$ cat src/rtl/surfboard_stream_if.sv
// Streaming handshake bundle for the 2x2 matrix-product engine: operand words in, result words out.
interface surfboard_stream_if #(
  parameter int W = 16
);
  logic [W-1:0] in_data;
  logic         in_valid;
  logic         in_ready;
  logic [W-1:0] out_data;
  logic         out_valid;
  logic         out_ready;
  logic         out_last;

  modport master (
    output in_data, in_valid, out_ready,
    input  in_ready, out_data, out_valid, out_last
  );

  modport slave (
    input  in_data, in_valid, out_ready,
    output in_ready, out_data, out_valid, out_last
  );
endinterface

$ cat src/rtl/surfboard_stream.sv
// Serial 2x2 matrix multiplier: loads A then B (row-major), computes one C element per cycle,
// then drains C[0..3] under out_valid/out_ready with out_last on C[3]. Arithmetic wraps mod 2^W.
module surfboard_stream #(
  parameter int W      = 16,
  parameter int SIGNED = 1
) (
  input  logic             clk,
  input  logic             rst,
  surfboard_stream_if.slave bus,
  output logic             busy_o
);

  typedef enum logic [1:0] {LOAD, COMPUTE, DRAIN} state_t;

  state_t       state_q, state_d;
  logic [2:0]   wcnt_q, wcnt_d;
  logic [1:0]   cidx_q, cidx_d;
  logic [1:0]   didx_q, didx_d;
  logic         ovld_q, ovld_d;
  logic         olast_q, olast_d;
  logic [W-1:0] odata_q, odata_d;
  logic         op_we, res_we;

  // Operand and result storage carry no reset; they are only exposed after a full COMPUTE.
  logic [W-1:0] op_q  [8];
  logic [W-1:0] res_q [4];

  function automatic logic [W-1:0] mul_wrap(input logic [W-1:0] a, input logic [W-1:0] b);
    logic signed [2*W-1:0] ax, bx;
    ax = (SIGNED != 0) ? {{W{a[W-1]}}, a} : {{W{1'b0}}, a};
    bx = (SIGNED != 0) ? {{W{b[W-1]}}, b} : {{W{1'b0}}, b};
    return W'(ax * bx);
  endfunction

  function automatic logic [W-1:0] add_wrap(input logic [W-1:0] a, input logic [W-1:0] b);
    return W'(a + b);
  endfunction

  logic         accept;
  logic [W-1:0] c_elem;
  logic [1:0]   dnext;

  assign bus.in_ready  = (state_q == LOAD) && !rst;
  assign bus.out_valid = ovld_q;
  assign bus.out_last  = olast_q;
  assign bus.out_data  = odata_q;
  assign busy_o        = (state_q != LOAD) || (wcnt_q != 3'd0);

  assign accept = bus.in_valid && bus.in_ready;
  assign dnext  = didx_q + 2'd1;

  // C[r][c] = A[r][0]*B[0][c] + A[r][1]*B[1][c], with r = cidx[1], c = cidx[0]
  assign c_elem = add_wrap(mul_wrap(op_q[{1'b0, cidx_q[1], 1'b0}], op_q[{2'b10, cidx_q[0]}]),
                           mul_wrap(op_q[{1'b0, cidx_q[1], 1'b1}], op_q[{2'b11, cidx_q[0]}]));

  always_comb begin
    state_d = state_q;
    wcnt_d  = wcnt_q;
    cidx_d  = cidx_q;
    didx_d  = didx_q;
    ovld_d  = ovld_q;
    olast_d = olast_q;
    odata_d = odata_q;
    op_we   = 1'b0;
    res_we  = 1'b0;
    unique case (state_q)
      LOAD: begin
        if (accept) begin
          op_we = 1'b1;
          if (wcnt_q == 3'd7) begin
            wcnt_d  = 3'd0;
            cidx_d  = 2'd0;
            state_d = COMPUTE;
          end else begin
            wcnt_d = wcnt_q + 3'd1;
          end
        end
      end
      COMPUTE: begin
        res_we = 1'b1;
        cidx_d = cidx_q + 2'd1;
        if (cidx_q == 2'd3) begin
          didx_d  = 2'd0;
          state_d = DRAIN;
        end
      end
      DRAIN: begin
        // First DRAIN cycle registers C[0] into the output stage.
        if (!ovld_q) begin
          ovld_d  = 1'b1;
          odata_d = res_q[0];
          olast_d = 1'b0;
          didx_d  = 2'd0;
        end else if (bus.out_ready) begin
          if (didx_q == 2'd3) begin
            ovld_d  = 1'b0;
            olast_d = 1'b0;
            odata_d = '0;
            state_d = LOAD;
          end else begin
            didx_d  = dnext;
            odata_d = res_q[dnext];
            olast_d = (dnext == 2'd3);
          end
        end
      end
      default: state_d = LOAD;
    endcase
  end

  always_ff @(posedge clk or posedge rst) begin
    if (rst) begin
      state_q <= LOAD;
      wcnt_q  <= 3'd0;
      cidx_q  <= 2'd0;
      didx_q  <= 2'd0;
      ovld_q  <= 1'b0;
      olast_q <= 1'b0;
      odata_q <= '0;
    end else begin
      state_q <= state_d;
      wcnt_q  <= wcnt_d;
      cidx_q  <= cidx_d;
      didx_q  <= didx_d;
      ovld_q  <= ovld_d;
      olast_q <= olast_d;
      odata_q <= odata_d;
    end
  end

  always_ff @(posedge clk) begin
    if (op_we)  op_q[wcnt_q]  <= bus.in_data;
    if (res_we) res_q[cidx_q] <= c_elem;
  end

endmodule

$ cat src/flat_wrapper.sv
// flat-port wrapper written by rule: the top's interface ports become plain ports
module surfboard_stream_flat 
#(
  parameter int W      = 16,
  parameter int SIGNED = 1
)
  (clk, rst, busy_o, bus_in_data, bus_in_valid, bus_out_ready, bus_in_ready, bus_out_data, bus_out_valid, bus_out_last);
  surfboard_stream_if #(.W(W)) bus_i ();
  input  logic clk;
  input  logic rst;
  output logic busy_o;
  input wire logic [$bits(bus_i.in_data)-1:0] bus_in_data;
  input wire logic [$bits(bus_i.in_valid)-1:0] bus_in_valid;
  input wire logic [$bits(bus_i.out_ready)-1:0] bus_out_ready;
  output wire logic [$bits(bus_i.in_ready)-1:0] bus_in_ready;
  output wire logic [$bits(bus_i.out_data)-1:0] bus_out_data;
  output wire logic [$bits(bus_i.out_valid)-1:0] bus_out_valid;
  output wire logic [$bits(bus_i.out_last)-1:0] bus_out_last;
  assign bus_i.in_data = bus_in_data;
  assign bus_i.in_valid = bus_in_valid;
  assign bus_i.out_ready = bus_out_ready;
  assign bus_in_ready = bus_i.in_ready;
  assign bus_out_data = bus_i.out_data;
  assign bus_out_valid = bus_i.out_valid;
  assign bus_out_last = bus_i.out_last;
  surfboard_stream #(.W(W), .SIGNED(SIGNED)) u_core (.clk(clk), .rst(rst), .bus(bus_i), .busy_o(busy_o));
endmodule
$ cat config.mk
export PLATFORM = ihp-sg13g2
export DESIGN_NAME = surfboard_stream_flat
export DESIGN_NICKNAME = d
export VERILOG_FILES = /design/src/rtl/surfboard_stream_if.sv /design/src/rtl/surfboard_stream.sv /design/src/flat_wrapper.sv
export SDC_FILE = /design/constraint.sdc
export NUM_CORES = 1
export LEC_CHECK = 0
export BUFFER_PORTS_ARGS = -buffer_cell sg13g2_buf_2
export CAP_MARGIN = 25
export CORE_ASPECT_RATIO = 2
export CORE_UTILIZATION = 50
export CTS_BUF_LIST = sg13g2_buf_4 sg13g2_buf_8 sg13g2_buf_16
export DETAILED_ROUTE_END_ITERATION = 8
export PLACE_DENSITY_LB_ADDON = 0.25
export SLEW_MARGIN = 30
export SYNTH_ARGS = -nofsm -noshare
export SYNTH_HDL_FRONTEND = slang
export SYNTH_SLANG_ARGS = --single-unit
$ cat constraint.sdc
create_clock -name clk -period 3.7 [get_ports clk]
set_input_delay 0.37 -clock clk [delete_from_list [all_inputs] [get_ports clk]]
set_output_delay 0.37 -clock clk [all_outputs]
set_load 0.05 [all_outputs]
==> impl_metrics.prom, run 1 <==
# TYPE chip_impl_metric gauge
chip_impl_info{name="status",value="complete, but fails checks"} 1
chip_impl_info{name="failing_checks",value="negative setup slack"} 1
chip_impl_metric{name="fp.dieArea",unit="sq um"} 101400
chip_impl_metric{name="number_of_register_bits_inferred_by_synthesis",unit=""} 219
chip_impl_info{name="cts_root_buf",value="sg13g2_buf_16"} 1
chip_impl_metric{name="max_slew.worst_pin.slew",unit="ns"} 0.8383
chip_impl_metric{name="post_synth.cell_area_avg",unit="sq um"} 14.40
chip_impl_info{name="grt_setup_unrepaired",value="yes"} 1
chip_impl_metric{name="n_antenna_cell",unit=""} 0
chip_impl_metric{name="postCtsHoldBufs",unit=""} 0
chip_impl_metric{name="dieHeight",unit="microns"} 433.2
chip_impl_info{name="layout.cells.most_common_list",value="sg13g2_buf_1, sg13g2_nand2_1, sg13g2_xnor2_1"} 1
chip_impl_metric{name="synth_cell_types",unit=""} 38
chip_impl_metric{name="route.detailed.vias_per_inst",unit=""} 5.906
chip_impl_metric{name="achievable-frequency",unit="GHz"} 0.2560
chip_impl_metric{name="io_pins",unit=""} 40
chip_impl_metric{name="clkLatencyLatePin",unit="ns"} 0.26
chip_impl_metric{name="fin_nets",unit=""} 3778
chip_impl_metric{name="worstPathArrival",unit="ns"} 4.05
chip_impl_metric{name="first_iter_violations",unit=""} 1739
chip_impl_metric{name="synthesis.instances",unit=""} 2752
chip_impl_info{name="worstSetupEndpointType",value="flop"} 1
chip_impl_metric{name="clock-skew-final",unit="ns"} 0.008537
chip_impl_metric{name="number_of_cts_inserted_buffers",unit=""} 33
chip_impl_info{name="final_common_cell",value="sg13g2_buf_1"} 1
chip_impl_metric{name="io_buffer_count",unit=""} 39
chip_impl_metric{name="clock_tree.htree_level_count",unit=""} 2
chip_impl_metric{name="floorplan.die.width",unit="microns"} 234.1
chip_impl_metric{name="setup_viol",unit=""} 16
chip_impl_metric{name="grt_antenna_before_repair",unit=""} 1
chip_impl_metric{name="antenna_violating_nets_post_route",unit=""} 0
chip_impl_metric{name="post-route-period-util",unit="%"} 105.6
chip_impl_metric{name="global_route_wire_length_before_repair",unit="microns"} 140500
chip_impl_metric{name="yosysWarningCount",unit=""} 1
chip_impl_metric{name="post-route-cell-area",unit="sq um"} 48480
chip_impl_metric{name="reg2reg_setup_slack",unit="ns"} -0.21
chip_impl_info{name="synth_top_flop_cell",value="sg13g2_dfrbpq_1"} 1
chip_impl_metric{name="slew-limit-headroom",unit="%"} 66.57
chip_impl_metric{name="cts.path.max_buffers",unit=""} 3
chip_impl_metric{name="synthToLayoutAreaGrowth",unit="%"} 22.31
chip_impl_metric{name="initial_utilization",unit="%"} 50.74
chip_impl_metric{name="critical_path.max_fanout",unit=""} 6
chip_impl_metric{name="worst_path_clk_slew",unit="ns"} 0.02
chip_impl_info{name="cp_slowest_cell",value="sg13g2_a221oi_1"} 1
chip_impl_metric{name="fin_ws",unit="ns"} -0.2058
chip_impl_info{name="cts_tree",value="done"} 1
chip_impl_metric{name="final_util",unit="%"} 62.06
chip_impl_metric{name="grt_util_all_layers",unit="%"} 11.68
chip_impl_info{name="cp_top_family",value="XOR/XNOR gates"} 1
chip_impl_metric{name="buf_inv_on_cp",unit=""} 5
chip_impl_metric{name="fanout_violations",unit=""} 0
chip_impl_metric{name="detail_route.wl_per_cell",unit="microns"} 24.20
chip_impl_metric{name="period_minus_slack",unit="ns"} 3.906
chip_impl_metric{name="routabilityCongestion",unit=""} 0.5289
chip_impl_info{name="ys_top_cells_by_area",value="sg13g2_dfrbpq_1, sg13g2_mux2_1, sg13g2_xnor2_1, sg13g2_nand2_1, sg13g2_xor2_1"} 1
chip_impl_metric{name="finalHoldViolations",unit=""} 0
chip_impl_metric{name="iteration_count_of_the_initial_detailed_routing_pass",unit=""} 5
chip_impl_metric{name="maximum_number_of_pins_on_one_net_before_global_route_repair",unit=""} 9
chip_impl_metric{name="vias_in_the_first_global_route",unit=""} 20570
chip_impl_metric{name="vias",unit=""} 22190
chip_impl_metric{name="synth.top_cell.area_share",unit="%"} 27.07
chip_impl_metric{name="n_tap_cell",unit=""} 0
chip_impl_metric{name="synth_seq_area_share",unit="%"} 27.07
chip_impl_metric{name="synthesis.area",unit="sq um"} 39640
chip_impl_metric{name="share_of_layout_cells_above_drive_strength_1",unit="%"} 9.209
chip_impl_info{name="hold_class",value="flop to flop"} 1
chip_impl_info{name="synth_largest_area_cell",value="sg13g2_dfrbpq_1"} 1
chip_impl_metric{name="number_of_sinks_on_the_clock_net",unit=""} 219
chip_impl_metric{name="post-route-drc-count",unit=""} 0
chip_impl_metric{name="max_stage_delay",unit="ns"} 0.24
chip_impl_metric{name="max_cap_violation_count",unit=""} 0
chip_impl_info{name="kind_of_launch_point_of_the_worst_setup_path",value="flop"} 1
chip_impl_info{name="critPathMostFrequentCell",value="sg13g2_xnor2_1"} 1
chip_impl_metric{name="setup_total_negative_slack",unit="ns"} -2.407
chip_impl_metric{name="detailedPlacementHpwl",unit="microns"} 76500
chip_impl_metric{name="drt_wirelength",unit="microns"} 90920
chip_impl_metric{name="crit_required",unit="ns"} 3.84
chip_impl_metric{name="core",unit="sq um"} 78120
chip_impl_info{name="timing.setup.critical_path_class",value="flop to flop"} 1
chip_impl_metric{name="finalMaxSlewViolations",unit=""} 0
chip_impl_metric{name="standard_cell_rows",unit=""} 104
chip_impl_metric{name="dpl_cell_area",unit="sq um"} 45560
chip_impl_metric{name="globalRoute.totalOverflow",unit=""} 0
-- cells in the mapped netlist (all sizes together), types with 15 or more instances --
library cell,number
buf,271
nor2b,32
mux2,301
and3,15
nor3,38
nand4,35
xor2,116
inv,58
a21oi,173
nand3,40
a22oi,65
dfrbpq,219
and2,64
a21o,55
xnor2,362
nand2b,59
a221oi,25
or2,44
o21ai,163
nor2,162
nand2,413
-- sequential cells by signal (all words and copies together), names as in the netlist --
register              count
u_core.state_q            2
u_core.res_q             64
u_core.wcnt_q             3
u_core.bus.out_valid      1
u_core.bus.out_data      16
u_core.bus.out_last       1
u_core.op_q             128
u_core.didx_q             2
u_core.cidx_q             2
-- per-stage QoR --
stage          hold WS [ns]  setup WS (ns)  std cells
2_1_floorplan        0.2568         0.1273       2943
3_3_place_gp         0.2921        -0.1736       3604
3_5_place_dp         0.2941        -0.3133       3605
4_1_cts              0.2782       -0.08735       3760
5_1_grt              0.2858        -0.5434       3757
6_report             0.2959        -0.2058       3757
-- cell families (layout without fill, tap and decap cells) --
group / Yosys count / count (layout) / share of synthesized area, %
AND/OR/NAND/NOR: 943 / 943 / 19.82
flip-flops: 219 / 219 / 27.07
multiplexers: 301 / 301 / 13.79
XOR/XNOR: 478 / 478 / 17.51
buffers and inverters: 329 / 1143 / 9.563
other: 1 / 192 / 0.01831
AO/OA/AOI/OAI: 481 / 481 / 12.23
-- final timing paths --
kind,startpoint,endpoint,cells past startpoint
worst max-delay path,u_core.cidx_q[1],u_core.res_q[1][15],27
worst min-delay path,u_core.didx_q[1],u_core.bus.out_valid,1
worst max register to register,u_core.cidx_q[1],u_core.res_q[1][15],27
worst min register to register,u_core.didx_q[1],u_core.bus.out_valid,1
max in group asynchronous,rst,u_core.bus.out_data[10],4
min in group asynchronous,rst,u_core.state_q[1],2
-- final cells by class --
class                      instances  area (sq um)
timing repair buffer            1051          9125
sequential                       219         10730
inverter                          58         315.7
tie                              192          1393
fill                            4235         29640
multi-input combinational       2203         25370
clock buffer                      34          1542
-- routing by layer --
layer / GRT usage (%) / wire length (microns)
Metal4: 2.386 / 11680
Metal2: 34.25 / 52170
Metal3: 12.48 / 27060
Metal5: 0 / 6
-- worst register-to-register path, stage delays in order, from the launching register on --
cell and delay [ns]:
sg13g2_dfrbpq_2 0.20, sg13g2_buf_8 0.09, sg13g2_mux2_2 0.17, sg13g2_buf_8 0.09
sg13g2_nand4_1 0.12, sg13g2_a221oi_1 0.24, sg13g2_buf_2 0.16, sg13g2_mux2_1 0.19
sg13g2_xnor2_1 0.11, sg13g2_a21oi_1 0.06, sg13g2_a22oi_1 0.18, sg13g2_xor2_1 0.20
sg13g2_xnor2_1 0.14, sg13g2_xnor2_1 0.13, sg13g2_xnor2_1 0.13, sg13g2_xnor2_1 0.12
sg13g2_a221oi_1 0.11, sg13g2_buf_2 0.12, sg13g2_nor4_2 0.22, sg13g2_nor3_2 0.09
sg13g2_o21ai_1 0.09, sg13g2_buf_2 0.12, sg13g2_a21oi_2 0.06, sg13g2_o21ai_1 0.14
sg13g2_nand3_1 0.13, sg13g2_a21oi_2 0.08, sg13g2_xnor2_1 0.17, sg13g2_mux2_1 0.14
-- repair_timing --
action / 4_1_cts / 5_1_grt
setup buffers: 121 / 28
resized for setup: 72 / 28
setup endpoints to repair: 16 / 32
pin swaps: 97 / 58
Power of run 1 is not shown: default switching activity piles up to over one toggle a cycle in this logic, so the estimate is an artifact.
==> run 2, diff against run 1 <==
--- a/config.mk
+++ b/config.mk
@@ -7,2 +7,3 @@
 export LEC_CHECK = 0
+export ABC_AREA = 1
 export BUFFER_PORTS_ARGS = -buffer_cell sg13g2_buf_2
==> constraint.sdc (replaced) <==
create_clock -name clk -period 3.7 [get_ports clk]
set_input_delay 0.74 -clock clk [delete_from_list [all_inputs] [get_ports clk]]
set_output_delay 0.74 -clock clk [all_outputs]
set_load 0.05 [all_outputs]
==> run 2 against run 1 <==
Net effect:
- the flow still finishes with violations (negative setup slack)
- critical path depth up 8
- maximum frequency down 2.2%
- worst hold slack worse by 0.014 ns
- global-route usage up 0.17 points
- register-to-register slack got worse by 0.09 ns
- utilization grew 3.3 points
- sequential share of layout area is 1.5 points higher
- final cell count increased by 4.9%
- area after synthesis shrank 11%
- first-iteration DRC count fell by 18%
- non-clock buffer count decreased by 19
- largest cell class unchanged
==> impl_metrics.prom, run 2 <==
# TYPE chip_impl_metric gauge
chip_impl_info{name="synth_commonest_cells",value="sg13g2_nand2_1, sg13g2_nor2_1, sg13g2_xnor2_1"} 1
chip_impl_info{name="critPathMostFrequentCell",value="sg13g2_xnor2_1"} 1
chip_impl_info{name="layout.cells.most_common_list",value="sg13g2_buf_1, sg13g2_nand2_1, sg13g2_nor2_1"} 1
chip_impl_metric{name="max_slew.worst_pin.slew",unit="ns"} 0.5718
chip_impl_info{name="hold_class",value="flop to flop"} 1
chip_impl_metric{name="dpl_cell_area",unit="sq um"} 42320
chip_impl_metric{name="yosysWarningCount",unit=""} 1
chip_impl_metric{name="detailedPlacementHpwl",unit="microns"} 69660
chip_impl_metric{name="share_of_layout_cells_above_drive_strength_1",unit="%"} 9.820
chip_impl_metric{name="global_route_wire_length_before_repair",unit="microns"} 127000
chip_impl_metric{name="post-route-period-util",unit="%"} 107.9
chip_impl_info{name="ys_top_cells_by_area",value="sg13g2_dfrbpq_1, sg13g2_xnor2_1, sg13g2_nand2_1, sg13g2_nor2_1, sg13g2_xor2_1"} 1
chip_impl_metric{name="synthToLayoutAreaGrowth",unit="%"} 28.98
chip_impl_metric{name="clock_tree.htree_level_count",unit=""} 2
chip_impl_info{name="worstSetupEndpointType",value="flop"} 1
chip_impl_metric{name="number_of_cts_inserted_buffers",unit=""} 33
chip_impl_metric{name="slew-limit-headroom",unit="%"} 77.19
chip_impl_metric{name="largest_register_ffs",unit=""} 128
chip_impl_metric{name="number_of_inserted_filler_cells_in_the_final_layout",unit=""} 3794
chip_impl_metric{name="initial_utilization",unit="%"} 50.71
chip_impl_metric{name="detail_route.wl_per_cell",unit="microns"} 21.13
chip_impl_metric{name="fanout_violations",unit=""} 0
chip_impl_info{name="status",value="complete, but fails checks"} 1
chip_impl_metric{name="final_cell_count_no_fill",unit=""} 3941
chip_impl_metric{name="fin_ws",unit="ns"} -0.2940
chip_impl_metric{name="n_tap_cell",unit=""} 0
chip_impl_metric{name="finalMaxSlewViolations",unit=""} 0
chip_impl_metric{name="crit_required",unit="ns"} 3.83
chip_impl_metric{name="worst_path_clk_slew",unit="ns"} 0.03
chip_impl_metric{name="dieHeight",unit="microns"} 410.1
chip_impl_metric{name="synthesis.instances",unit=""} 2830
chip_impl_metric{name="vias_in_the_first_global_route",unit=""} 19270
chip_impl_info{name="timing.setup.critical_path_class",value="flop to flop"} 1
chip_impl_metric{name="standard_cell_rows",unit=""} 98
chip_impl_metric{name="max_stage_delay",unit="ns"} 0.22
chip_impl_metric{name="period_minus_slack",unit="ns"} 3.994
chip_impl_metric{name="fp.dieArea",unit="sq um"} 91250
chip_impl_metric{name="synth_seq_area_share",unit="%"} 30.51
chip_impl_info{name="yosys.cell_count.top_type",value="sg13g2_nand2_1"} 1
chip_impl_metric{name="critical_path.max_fanout",unit=""} 8
chip_impl_metric{name="synth_cell_types",unit=""} 33
chip_impl_metric{name="dp_worst_setup_slack",unit="ns"} -0.3250
chip_impl_info{name="cts_tree",value="done"} 1
chip_impl_metric{name="drt_wirelength",unit="microns"} 83270
chip_impl_metric{name="post-route-drc-count",unit=""} 0
chip_impl_metric{name="n_antenna_cell",unit=""} 0
chip_impl_metric{name="post_synth.cell_area_avg",unit="sq um"} 12.43
chip_impl_metric{name="synth.top_cell.area_share",unit="%"} 30.51
chip_impl_metric{name="route.detailed.vias_per_inst",unit=""} 5.486
chip_impl_info{name="failing_checks",value="negative setup slack"} 1
chip_impl_metric{name="metal4_wirelength",unit="microns"} 10990
chip_impl_info{name="synth_top_flop_cell",value="sg13g2_dfrbpq_1"} 1
chip_impl_metric{name="fin_nets",unit=""} 3962
chip_impl_metric{name="iteration_count_of_the_initial_detailed_routing_pass",unit=""} 5
chip_impl_metric{name="first_iter_violations",unit=""} 1425
chip_impl_metric{name="number_of_sinks_on_the_clock_net",unit=""} 219
chip_impl_info{name="grt_setup_unrepaired",value="yes"} 1
chip_impl_metric{name="max_cap_violation_count",unit=""} 0
chip_impl_metric{name="min_path_cells",unit=""} 2
chip_impl_metric{name="globalRoute.totalOverflow",unit=""} 0
chip_impl_metric{name="grt_util_all_layers",unit="%"} 11.85
chip_impl_metric{name="grt_antenna_before_repair",unit=""} 0
chip_impl_info{name="cts_root_buf",value="sg13g2_buf_16"} 1
chip_impl_metric{name="finalHoldViolations",unit=""} 0
chip_impl_info{name="synth_largest_area_cell",value="sg13g2_dfrbpq_1"} 1
chip_impl_metric{name="io_pins",unit=""} 40
chip_impl_info{name="top_register",value="u_core.op_q"} 1
chip_impl_metric{name="post-route-cell-area",unit="sq um"} 45360
chip_impl_metric{name="number_of_register_bits_inferred_by_synthesis",unit=""} 219
chip_impl_metric{name="core",unit="sq um"} 69350
chip_impl_metric{name="cts.path.max_buffers",unit=""} 3
chip_impl_metric{name="maximum_number_of_pins_on_one_net_before_global_route_repair",unit=""} 9
chip_impl_metric{name="dr_wl_metal3",unit="microns"} 23940
chip_impl_info{name="kind_of_launch_point_of_the_worst_setup_path",value="flop"} 1
chip_impl_metric{name="io_buffer_count",unit=""} 39
chip_impl_metric{name="final_util",unit="%"} 65.41
chip_impl_info{name="cp_slowest_cell",value="sg13g2_o21ai_1"} 1
chip_impl_metric{name="wl_metal2",unit="microns"} 48340
chip_impl_info{name="final_common_cell",value="sg13g2_buf_1"} 1
chip_impl_metric{name="worstPathArrival",unit="ns"} 4.13
chip_impl_metric{name="clkLatencyLatePin",unit="ns"} 0.26
chip_impl_metric{name="setup_viol",unit=""} 20
chip_impl_metric{name="place.detailed.instances",unit=""} 3783
chip_impl_metric{name="floorplan.die.width",unit="microns"} 222.5
chip_impl_metric{name="achievable-frequency",unit="GHz"} 0.2504
chip_impl_metric{name="worst_reg_to_reg_cells",unit=""} 35
chip_impl_metric{name="vias",unit=""} 21620
chip_impl_metric{name="routabilityCongestion",unit=""} 0.5109
chip_impl_metric{name="antenna_violating_nets_post_route",unit=""} 0
chip_impl_metric{name="synthesis.area",unit="sq um"} 35170
chip_impl_metric{name="clock-skew-final",unit="ns"} 0.009000
[run 2: cell count changes after synthesis, moves of 71 or more]
cell / previous run / this run
sg13g2_inv_1: 58 / 229
sg13g2_nor2_1: 161 / 416
sg13g2_mux2_1: 298 / 13
sg13g2_nand3_1: 40 / 145
sg13g2_xnor2_1: 362 / 257
sg13g2_nand2_1: 405 / 476
[run 2: layer usage]
metal | vias to the layer above | track usage [%] | part of all wire, %
Metal1 | 11110 | - | -
Metal2 | 9548 | 34.49 | 58
Metal3 | 965 | 12.44 | 29
Metal4 | 2 | 2.885 | 13
Metal5 | - | 0 | 0
[run 2: critical path: cells and delay by family (launching register included)]
kind,cells,cell delay [ns]
buffers and inverters,9,0.78
AO/OA/AOI/OAI,2,0.32
flip-flops,1,0.20
AND/OR/NAND/NOR,11,0.67
XOR/XNOR,13,1.89
[run 2: stage by stage]
step / setup TNS (ns) / hold WS [ns]
final: -4.235 / 0.2820
after global placement: -2.735 / 0.2773
after CTS: -2.442 / 0.2867
after global routing: -11.44 / 0.2989
after floorplan: 0 / 0.2657
after detailed placement: -4.601 / 0.2790
[run 2: logic make-up (layout without fill, tap and decap cells)]
group                  after synthesis  after routing  share of synthesized area, %
multiplexers                        13             13                        0.6708
XOR/XNOR                           443            443                         18.29
AO/OA/AOI/OAI                      455            455                         12.45
buffers and inverters              395           1315                         8.570
AND/OR/NAND/NOR                   1304           1304                         29.50
flip-flops                         219            219                         30.51
other                                1            192                       0.02064
[run 2: area by class of cell]
type	count	area, sq um	share of cell area [%]
Multi-Input combinational cell	2215	21790	48.05
Tie cell	192	1393	3.072
Timing Repair Buffer	1032	8446	18.62
Inverter	249	1450	3.196
Sequential cell	219	10730	23.66
Clock buffer	34	1542	3.400
[run 2: what timing repair did]
action,in CTS,in global routing
gates resized for setup,34,95
hold buffers,0,0
gates cloned,0,0
setup endpoints to repair,20,34
pin swaps,70,172
setup buffers,56,72
[run 2: path summary, 6_finish.rpt]
path | startpoint | to | slack, ns
worst max-delay path | u_core.cidx_q[0] | u_core.res_q[3][15] | -0.29
worst min-delay path | u_core.bus.out_data[11] | u_core.bus.out_data[11] | 0.28
worst max register to register | u_core.cidx_q[0] | u_core.res_q[3][15] | -0.29
worst min register to register | u_core.bus.out_data[11] | u_core.bus.out_data[11] | 0.28
max in group asynchronous | rst | u_core.cidx_q[1] | 2.53
min in group asynchronous | rst | u_core.bus.out_data[2] | 0.81
Power of run 2 is left out for the same reason.
==> run 3, diff against run 2 <==
- CORE_UTILIZATION: 50 -> 55
- PLACE_DENSITY: default -> 0.8
- PLACE_DENSITY_LB_ADDON: 0.25 -> default
==> run 3 against run 2 <==
Net effect:
- the run still ends with negative setup slack unresolved
- register-to-register slack worse by 0.30 ns
- die area fell by 8.0%
- first-iteration DRC count increased by 100%
- wire length increased by 28%
- utilization up 8.7 points
- sequential share of layout area shrank 0.79 points
- final cell count increased by 4.0%
- design area grew 3.4%
- global-route usage is 3.4 points higher
- worst setup slack got worse by 0.30 ns
- count of clock-buffer cells in the layout stayed put
==> impl_metrics.prom, run 3 (same netlist as run 2, synthesis figures left out) <==
# TYPE chip_impl_metric gauge
chip_impl_metric{name="worstPathArrival",unit="ns"} 4.43
chip_impl_metric{name="finalMaxSlewViolations",unit=""} 0
chip_impl_metric{name="fin_nets",unit=""} 4121
chip_impl_metric{name="critical_path.max_fanout",unit=""} 8
chip_impl_metric{name="share_of_layout_cells_above_drive_strength_1",unit="%"} 10.76
chip_impl_info{name="kind_of_launch_point_of_the_worst_setup_path",value="flop"} 1
chip_impl_info{name="cp_slowest_cell",value="sg13g2_xor2_1"} 1
chip_impl_metric{name="dr_wl_metal3",unit="microns"} 28850
chip_impl_info{name="top_register",value="u_core.op_q"} 1
chip_impl_metric{name="io_buffer_count",unit=""} 39
chip_impl_metric{name="initial_utilization",unit="%"} 55.58
chip_impl_metric{name="metal4_wirelength",unit="microns"} 27150
chip_impl_info{name="layout.cells.most_common_list",value="sg13g2_buf_1, sg13g2_nand2_1, sg13g2_nor2_1"} 1
chip_impl_metric{name="slew-limit-headroom",unit="%"} 58.12
chip_impl_info{name="cts_tree",value="done"} 1
chip_impl_info{name="cp_top_family",value="XOR/XNOR gates"} 1
chip_impl_metric{name="core",unit="sq um"} 63280
chip_impl_info{name="critPathMostFrequentCell",value="sg13g2_xor2_1"} 1
chip_impl_info{name="timing.setup.critical_path_class",value="flop to flop"} 1
chip_impl_metric{name="clock-skew-final",unit="ns"} 0.01335
chip_impl_metric{name="number_of_cts_inserted_buffers",unit=""} 33
chip_impl_info{name="failing_checks",value="negative setup slack"} 1
chip_impl_metric{name="vias_in_the_first_global_route",unit=""} 21720
chip_impl_metric{name="grt_antenna_before_repair",unit=""} 0
chip_impl_metric{name="max_stage_delay",unit="ns"} 0.24
chip_impl_metric{name="clock_tree.htree_level_count",unit=""} 2
chip_impl_metric{name="grt_util_all_layers",unit="%"} 15.28
chip_impl_metric{name="fanout_violations",unit=""} 0
chip_impl_metric{name="fin_ws",unit="ns"} -0.5970
chip_impl_info{name="worstSetupEndpointType",value="flop"} 1
chip_impl_metric{name="maximum_number_of_pins_on_one_net_before_global_route_repair",unit=""} 9
chip_impl_metric{name="n_tap_cell",unit=""} 0
chip_impl_metric{name="iteration_count_of_the_initial_detailed_routing_pass",unit=""} 5
chip_impl_metric{name="post-route-drc-count",unit=""} 0
chip_impl_metric{name="wl_metal2",unit="microns"} 50310
chip_impl_metric{name="max_slew.worst_pin.slew",unit="ns"} 1.050
chip_impl_metric{name="number_of_sinks_on_the_clock_net",unit=""} 219
chip_impl_metric{name="synthToLayoutAreaGrowth",unit="%"} 33.43
chip_impl_info{name="cts_root_buf",value="sg13g2_buf_16"} 1
chip_impl_metric{name="io_pins",unit=""} 40
chip_impl_metric{name="fp.dieArea",unit="sq um"} 83940
chip_impl_info{name="status",value="complete, but fails checks"} 1
chip_impl_metric{name="post-route-period-util",unit="%"} 116.1
chip_impl_metric{name="n_antenna_cell",unit=""} 0
chip_impl_metric{name="finalHoldWorstSlack",unit="ns"} 0.2868
chip_impl_metric{name="route.detailed.vias_per_inst",unit=""} 6.160
chip_impl_metric{name="standard_cell_rows",unit=""} 94
chip_impl_metric{name="antenna_violating_nets_post_route",unit=""} 0
chip_impl_metric{name="period_minus_slack",unit="ns"} 4.297
chip_impl_metric{name="max_cap_violation_count",unit=""} 0
chip_impl_metric{name="worst_path_clk_slew",unit="ns"} 0.02
chip_impl_metric{name="number_of_inserted_filler_cells_in_the_final_layout",unit=""} 2582
chip_impl_metric{name="vias",unit=""} 25260
chip_impl_info{name="grt_setup_unrepaired",value="yes"} 1
chip_impl_metric{name="achievable-frequency",unit="GHz"} 0.2327
chip_impl_metric{name="global_route_wire_length_before_repair",unit="microns"} 149000
chip_impl_metric{name="drt_wirelength",unit="microns"} 106500
chip_impl_metric{name="setup_viol",unit=""} 28
chip_impl_metric{name="cts.path.max_buffers",unit=""} 3
chip_impl_metric{name="clkLatencyLatePin",unit="ns"} 0.26
chip_impl_metric{name="largest_register_ffs",unit=""} 128
chip_impl_metric{name="floorplan.die.width",unit="microns"} 213.8
chip_impl_metric{name="first_iter_violations",unit=""} 2858
chip_impl_info{name="hold_class",value="flop to flop"} 1
chip_impl_metric{name="detailedPlacementHpwl",unit="microns"} 69460
chip_impl_metric{name="crit_required",unit="ns"} 3.83
chip_impl_info{name="final_common_cell",value="sg13g2_buf_1"} 1
chip_impl_metric{name="buf_inv_on_cp",unit=""} 6
chip_impl_metric{name="finalHoldViolations",unit=""} 0
chip_impl_metric{name="globalRoute.totalOverflow",unit=""} 0
chip_impl_metric{name="dieHeight",unit="microns"} 392.6
chip_impl_metric{name="routabilityCongestion",unit=""} 0.5205
chip_impl_metric{name="postCtsHoldBufs",unit=""} 0
chip_impl_metric{name="detail_route.wl_per_cell",unit="microns"} 25.97
==> run 3: cell types whose count changed in the layout (fill, tap and decap cells not counted), sizes merged <==
cell	before	now
buf	1066	1225
==> run 3: path summary, 6_finish.rpt <==
| path | start | endpoint | slack (ns) | depth (start not counted) |
|---|---|---|---|---|
| max in group asynchronous | rst | u_core.bus.out_data[1] | 2.28 | 4 |
| worst max-delay path | u_core.cidx_q[0] | u_core.res_q[1][15] | -0.60 | 31 |
| worst min register to register | u_core.bus.out_data[7] | u_core.bus.out_data[7] | 0.29 | 2 |
| worst min-delay path | u_core.bus.out_data[7] | u_core.bus.out_data[7] | 0.29 | 2 |
| min in group asynchronous | rst | u_core.cidx_q[1] | 0.91 | 2 |
| worst max register to register | u_core.cidx_q[0] | u_core.res_q[1][15] | -0.60 | 31 |
==> run 3: cell type report <==
cell class	count	area, sq um	area share [%]
clock buffer	34	1542	3.287
inverter	249	1448	3.086
multi-input combinational	2215	21910	46.70
sequential	219	10730	22.87
tie	192	1393	2.970
timing repair buffer	1191	9898	21.09
==> run 3: what timing repair did <==
item | 4_1_cts | 5_1_grt
pin swaps | 143 | 148
setup buffers | 233 | 83
setup endpoints to repair | 24 | 32
resized for setup | 110 | 82
==> run 3: per-layer routing <==
metal	GRT usage, %	part of all wire, %	vias to the layer above
Metal5	0	0.14	-
Metal4	8.885	26	64
Metal3	14.45	27	2607
Metal2	41.38	47	11150
Metal1	-	-	11440
==> run 3: worst min-delay path, stage by stage, from the launching register on <==
cell and delay, ns:
sg13g2_dfrbpq_1 0.17, sg13g2_nand2_1 0.04, sg13g2_o21ai_1 0.04
==> run 3: metrics by stage <==
stage / instance area (sq um) / utilization (%) / instances / setup slack (ns) / TNS, ns
CTS: 45970 / 72.65 / 4029 / -0.1242 / -1.187
global route: 46920 / 74.16 / 4100 / -0.7271 / -15.30
finish: 46920 / 74.16 / 4100 / -0.5970 / -9.180
global placement: 42150 / 66.62 / 3763 / -0.1489 / -1.540
floorplan: 36550 / - / 3021 / 0.1092 / 0
detailed placement: 42150 / 66.62 / 3763 / -0.3846 / -6.084
Power of run 3 is left out for the same reason.
